$ cat src/rtl/fb_pixel_writer.sv
// Raster pixel stream to frame-buffer write port.
// Takes pixels over valid/ready, tracks the (h,v) cursor plus a running linear
// address, and issues one registered memory write per accepted pixel.
module fb_pixel_writer #(
   parameter int H_WIDTH   = 200,
   parameter int V_WIDTH   = 600,
   parameter int R_DEPTH   = 2,
   parameter int G_DEPTH   = 2,
   parameter int B_DEPTH   = 2,
   parameter int H_BITS    = 9,
   parameter int V_BITS    = 10,
   parameter int ADDR_BITS = 17,
   parameter int COLOR_BITS = R_DEPTH + G_DEPTH + B_DEPTH
) (
   input  logic                  clk,
   input  logic                  rst,
   input  logic                  pix_valid,
   input  logic                  pix_sof,
   input  logic [COLOR_BITS-1:0] pix_data,
   output logic                  pix_ready,
   input  logic                  wr_stall,
   output logic                  wr_en,
   output logic [ADDR_BITS-1:0]  wr_addr,
   output logic [COLOR_BITS-1:0] wr_data,
   output logic [H_BITS-1:0]     h_index,
   output logic [V_BITS-1:0]     v_index,
   output logic                  frame_done,
   output logic                  sof_err
);

   localparam logic [H_BITS-1:0] H_LAST = H_BITS'(H_WIDTH - 1);
   localparam logic [V_BITS-1:0] V_LAST = V_BITS'(V_WIDTH - 1);

   typedef enum logic {SYNC, ACTIVE} state_t;

   state_t                state, state_nxt;
   logic [H_BITS-1:0]     h_cnt, h_nxt;
   logic [V_BITS-1:0]     v_cnt, v_nxt;
   logic [ADDR_BITS-1:0]  addr_cnt, addr_nxt;
   logic                  wr_en_nxt, frame_done_nxt, sof_err_nxt;
   logic [ADDR_BITS-1:0]  wr_addr_nxt;
   logic [COLOR_BITS-1:0] wr_data_nxt;

   // Position the accepted pixel lands on: SOF always restarts at (0,0).
   logic [H_BITS-1:0]     base_h;
   logic [V_BITS-1:0]     base_v;
   logic [ADDR_BITS-1:0]  base_addr;
   logic                  accept;

   // Stall only gates acceptance; a write already registered still goes out.
   assign pix_ready = !rst && !wr_stall;
   assign accept    = pix_valid && pix_ready;
   assign base_h    = pix_sof ? '0 : h_cnt;
   assign base_v    = pix_sof ? '0 : v_cnt;
   assign base_addr = pix_sof ? '0 : addr_cnt;

   assign h_index = h_cnt;
   assign v_index = v_cnt;

   // Next-state, cursor advance and write-port values.
   always_comb begin
      state_nxt      = state;
      h_nxt          = h_cnt;
      v_nxt          = v_cnt;
      addr_nxt       = addr_cnt;
      wr_en_nxt      = 1'b0;
      wr_addr_nxt    = wr_addr;
      wr_data_nxt    = wr_data;
      frame_done_nxt = 1'b0;
      sof_err_nxt    = 1'b0;
      // In SYNC only an SOF pixel is taken; everything else is dropped.
      if (accept && (pix_sof || state == ACTIVE)) begin
         wr_en_nxt   = 1'b1;
         wr_addr_nxt = base_addr;
         wr_data_nxt = pix_data;
         sof_err_nxt = pix_sof && (state == ACTIVE);
         if (base_h == H_LAST && base_v == V_LAST) begin
            // Last pixel of the frame: rewind and wait for the next SOF.
            frame_done_nxt = 1'b1;
            h_nxt          = '0;
            v_nxt          = '0;
            addr_nxt       = '0;
            state_nxt      = SYNC;
         end else begin
            state_nxt = ACTIVE;
            addr_nxt  = base_addr + 1'b1;
            if (base_h == H_LAST) begin
               h_nxt = '0;
               v_nxt = base_v + 1'b1;
            end else begin
               h_nxt = base_h + 1'b1;
               v_nxt = base_v;
            end
         end
      end
   end

   // State, cursor and registered write port.
   always_ff @(posedge clk) begin
      if (rst) begin
         state      <= SYNC;
         h_cnt      <= '0;
         v_cnt      <= '0;
         addr_cnt   <= '0;
         wr_en      <= 1'b0;
         wr_addr    <= '0;
         wr_data    <= '0;
         frame_done <= 1'b0;
         sof_err    <= 1'b0;
      end else begin
         state      <= state_nxt;
         h_cnt      <= h_nxt;
         v_cnt      <= v_nxt;
         addr_cnt   <= addr_nxt;
         wr_en      <= wr_en_nxt;
         wr_addr    <= wr_addr_nxt;
         wr_data    <= wr_data_nxt;
         frame_done <= frame_done_nxt;
         sof_err    <= sof_err_nxt;
      end
   end

endmodule
$ cat config.mk
export PLATFORM = asap7
export DESIGN_NAME = fb_pixel_writer
export DESIGN_NICKNAME = d
export VERILOG_FILES = /design/src/rtl/fb_pixel_writer.sv
export SDC_FILE = /design/constraint.sdc
export NUM_CORES = 1
export LEC_CHECK = 0
export ABC_AREA = 1
export BUFFER_PORTS_ARGS = -buffer_cell BUFx2_ASAP7_75t_R
export CORE_MARGIN = 1.2
export CORE_UTILIZATION = 64
export CORNER = BC
export CTS_BUF_LIST = BUFx2_ASAP7_75t_R BUFx4_ASAP7_75t_R BUFx8_ASAP7_75t_R
export DETAILED_ROUTE_END_ITERATION = 6
export PLACE_DENSITY = 0.85
export SYNTH_ARGS = -nofsm -noshare
export SYNTH_HDL_FRONTEND = slang
export SYNTH_SLANG_ARGS = --single-unit
$ cat constraint.sdc
# times in ps, capacitances in fF
create_clock -name clk -period 422 [get_ports clk]
set_clock_uncertainty 15 [all_clocks]
set_input_delay 84.4 -clock clk [delete_from_list [all_inputs] [get_ports clk]]
set_output_delay 84.4 -clock clk [all_outputs]
set_load 1 [all_outputs]
* Word level (Yosys, flattened, before mapping)
Cells that the tools add are included.
** Storage, ports and cells
- Bits in registers :: 63
- Bits in latches :: 0
- Memory bits (writable) :: 0
- Bits in read-only memories :: 0
- Output and inout port bits :: 46
- Word-level logic and storage cells :: 35
- Memories kept :: 0
** Operators by class
- $add $sub $neg :: 3
- Multipliers :: 0
- Divide/modulo/power cells :: 0
- $lt $le $gt $ge :: 0
- Eq/ne operators :: 2
- Shift operators :: 0
- Multiplexer cells :: 11
- Bitwise gates (word level) :: 1
- Reduce and logical (&&, ||, !) cells :: 9
** Operators with widths (number)
- $mux 17 :: 2
- $mux 10 :: 3
- $mux 9 :: 3
- $add 17x1->17 const B :: 1
- $add 10x1->10 const B :: 1
- $eq 10x10->1 const B :: 1
- $add 9x1->9 const B :: 1
- $eq 9x8->1 const B :: 1
- $logic_and 1x1->1 :: 5
- $mux 1 :: 3
- $logic_not 1->1 :: 2
- $reduce_or 2->1 :: 1
- $logic_or 1x1->1 :: 1
- $not 1->1 :: 1

* Longest topological paths before layout
- Depth after elaboration :: 6
- Depth in mapped cells :: 11
- Depth with buffers taken out :: 9

* Worst setup path before layout
OpenSTA, ideal clock, no wires.
- Path kind :: input port to flip-flop
- Start :: input pix_sof
- End :: register addr_cnt[11]
- Library setup time :: 15.0 ps
- Arrival :: 224.7 ps
- Data required time :: 392.0 ps
- Path slack :: 167.3 ps
- Stages on the path :: 9
- Buffers on the path :: 3
- Cell sequence :: BUFx6f > BUFx12f > BUFx12f > NOR2x2 > AND4x1 > NAND2x2 > NOR2x1 > XNOR2x2 > OAI21x1
** Between the ends
- Longest elaborated chain between the ends :: 4
** Ends and longest elaborated chain
- start: declaration :: RTL line 18 : input logic pix_sof,
- parallel branches: the longest is 4 deep, another holds $add 17x1->17
- end signal: assignment :: RTL line 114 : addr_cnt <= addr_nxt;
- end: declaration :: RTL line 39 : logic [ADDR_BITS-1:0] addr_cnt, addr_nxt;
Several ways; the timed one is not identified.
A chain may end at the register's enable or synchronous reset.

* Final worst setup path
- Start :: input pix_sof
- End :: register wr_addr[14]
** Between the ends
- Longest elaborated chain between the ends :: 2
** Ends and longest elaborated chain
- $logic_or 1x1->1 :: RTL line 72 : if (accept && (pix_sof || state == ACTIVE)) begin
- $logic_and 1x1->1 :: RTL line 72
- end signal: assignment :: RTL line 116 : wr_addr <= wr_addr_nxt;
- end: declaration :: RTL line 23 : output logic [ADDR_BITS-1:0] wr_addr,
Several ways; a longest one is shown, not always the timed one.

==> results.py <==
metrics = {
    "sta": {
        "maximum_clock_frequency_ghz": 3.16,
        "layout_worst_path_cycle_share_pct": 74.9,
        "rsz0062_at_grt": "no",
        "period_minus_slack_ps": 316,
        "setup_viol": 0,
        "finalSetupTns_ps": 0,
        "worst_slew_margin_pct": 61.5,
        "worst_pin_slew_ps": 123,
        "final_hold_viol_count": 0,
        "timing_max_transition_violations_final": 0,
    },
    "run": {
        "max_cap_viols": 0,
    },
    "drt": {
        "wl_per_cell_um": 1.80,
        "drt-initial-drc-count": 99,
        "via_per_inst": 6.76,
        "drtPass1Iterations": 7,
        "m2Wirelength_um": 369,
        "totalWireLength_um": 974,
        "drcViolationCount": 0,
        "route.antenna.remaining_nets": 0,
        "m4_length_um": 109,
        "vias": 3659,
        "m3_wirelength_um": 461,
    },
    "clock_network": {
        "insertion_delay_ps": 46,
        "max-clock-path-buffers": 2,
        "cts_max_level": 3,
        "post_cts.resized_instances": 0,
        "cts_buffers": 9,
        "clk_root_buffer_cell": "BUFx2",
        "tritoncts": "built",
        "clkSinkCount": 63,
        "post-cts-setup-buffers": 0,
        "cts-hold-fix-buffers": 0,
        "clkSlewWorstSetupHoldPaths_ps": 25,
    },
    "pwr": {
        "p_per_area_nw_per_um2": 6690,
        "static-leakage-power_uw": 0.0351,
        "worst_ir_drop_vdd_v": 0.00187,
        "power_uw": 390,
    },
    "global_route": {
        "track_usage_pct": 9.34,
        "grt_overflow": 0,
        "grt_pass1_wl_um": 1650,
        "maximum_number_of_pins_on_one_net_before_global_route_repair": 37,
        "grt_pass1_vias": 3537,
    },
    "layout": {
        "final_common_cell": "INVx1",
        "diodes": 0,
        "final_nets": 483,
        "mostFrequentLayoutCells": "INVx1, BUFx2, DFFHQNx1",
        "area_growth_pct": 10.8,
        "drive_above_1_share_pct": 29.4,
    },
    "die": {
        "dieHeight_um": 11.5,
        "floorplan.initialDensity_pct": 67.8,
        "die_area_um2": 131,
        "rows": 32,
        "floorplan.die.width_um": 11.5,
        "io_pins": 57,
        "core_area_um2": 77.4,
    },
    "min_path": {
        "number_of_cells_traversed_by_the_worst_hold_path": 1,
        "hold_class": "reg2reg",
        "whs_endpoint": "sof_err",
        "worst_hold_startpoint": "state",
    },
    "logic_synthesis": {
        "synth_top_cell_area_share_pct": 35.0,
        "synth_ff_type": "DFFHQNx1",
        "ys_types": 39,
        "synth_top_area_cell": "DFFHQNx1",
        "yosysSeqAreaShare_pct": 35.0,
        "post_synth_instance_area_um2": 52.5,
        "async_reset_ff_share_pct": 0,
        "cell_count_after_synthesis": 418,
        "syn-mean-instance-area_um2": 0.126,
        "register_bit_total_from_synthesis": 63,
        "syn-num-nets": 429,
        "ys_warn_count": 1,
        "synth_top_cells_by_area": "DFFHQNx1, NAND2x1, NOR2x1",
    },
    "place": {
        "hpwlAfterDp_um": 719,
        "io_buffer_count": 56,
        "finalWeightedCongestion": 0.549,
    },
    "worst_setup_path": {
        "cpPeakStageDelay_ps": 59,
        "cp.arrival_ps": 345,
        "r2r_cells": 6,
        "crit_chain": "BUFx2 > OA21x2 > NAND2x2 > NAND2x1 > INVx2 > AO32x1",
        "worstPathRequired_ps": 451,
        "timing.rr.end": "wr_addr[14]",
        "crit_path_top_delay_cell": "INVx2",
        "nature_of_the_critical_path_endpoint": "flop",
        "r2r_slack_ps": 114,
        "critPathMaxFanout": 36,
        "crit_type": "in2reg",
        "kind_of_start_point_of_the_critical_path": "primary input",
        "critical_path.reg2reg.startpoint": "state",
    },
    "status": {
        "run_status": "finished clean",
    },
}
==> power breakdown <==
part           internal (uW)  switching (uW)  leakage (uW)
logic                   7.23            19.2        0.0239
registers                226            1.17        0.0104
clock network           48.5            87.7      0.000864
total                    282             108        0.0351
==> worst max-delay path: cells and delay by family <==
family | cells | cell delay, ps
buffers and inverters | 2 | 80
and+or+nand+nor | 2 | 75
AOI/OAI and AO/OA | 2 | 80
==> flip-flops by register name, indices dropped and copies added, names as in the netlist <==
| signal | cells |
|---|---|
| wr_en | 1 |
| wr_addr | 17 |
| wr_data | 6 |
| state | 1 |
| frame_done | 1 |
| sof_err | 1 |
| addr_cnt | 17 |
| h_index | 9 |
| v_index | 10 |
==> layer usage <==
metal  up-vias  global-route usage, %  share of wire, %
M4          37                   3.53                11
M7           -                      0                 0
M3         226                   18.4                47
M1        1441                      -                 -
M2        1955                   20.8                38
M5           0                   2.81               3.4
M6           0                      0                 0
==> cell families (layout without fill, tap and decap cells) <==
group	Yosys count	after routing	share of synthesized area, %
simple gates	164	164	32.2
buf+inv	95	154	10.5
compound gates	83	83	18.3
flops	63	63	35.0
xor+xnor	13	13	4.02
==> per-stage QoR <==
| step | utilization [%] | hold WS, ps | area [um^2] | worst slack [ps] | std cells |
|---|---|---|---|---|---|
| 6_report | 75.2 | 20.5 | 58.2 | 106 | 541 |
| 5_1_grt | 75.2 | 22.1 | 58.2 | 108 | 541 |
| 4_1_cts | 75.2 | 20.7 | 58.2 | 117 | 541 |
| 3_5_place_dp | 73.5 | 21.6 | 56.9 | 68.9 | 525 |
| 3_3_place_gp | 73.5 | 21.7 | 56.9 | 73.6 | 525 |
| 2_1_floorplan | - | 20.0 | 52.5 | 167 | 418 |
==> worst max path at each step <==
stage                     slack, ps  cells after the start            to    start
after floorplan                 167                      9  addr_cnt[11]  pix_sof
after global placement           74                      9  addr_cnt[15]  pix_sof
after detailed placement         69                      6    wr_data[4]  pix_sof
after CTS                       117                      9  addr_cnt[15]  pix_sof
after global routing            108                      6   wr_addr[15]  pix_sof
final                           106                      6   wr_addr[14]  pix_sof
==> synth_stat cells (all sizes together), types with 2 or more instances <==
master,number
INV,78
DFFHQN,63
NAND2,62
NOR2,54
AO32,22
BUF,17
OAI21,17
AND2,16
AOI21,11
OA21,11
AND3,10
AO21,10
NOR3,10
OAI22,7
XOR2,7
NAND3,6
XNOR2,6
AND4,3
AOI22,3
OR4,2
==> area by class of cell <==
type                    instances  area, um^2
clock buffers                  11       0.904
flip-flops and latches         63        18.4
inverters                      78        3.60
well taps                      64        1.87
multi-input cells             260        28.6
fillers                       400        19.2
clock inverters                 5       0.394
repair buffers                 60        4.43
(Power assumes the default switching activity.)
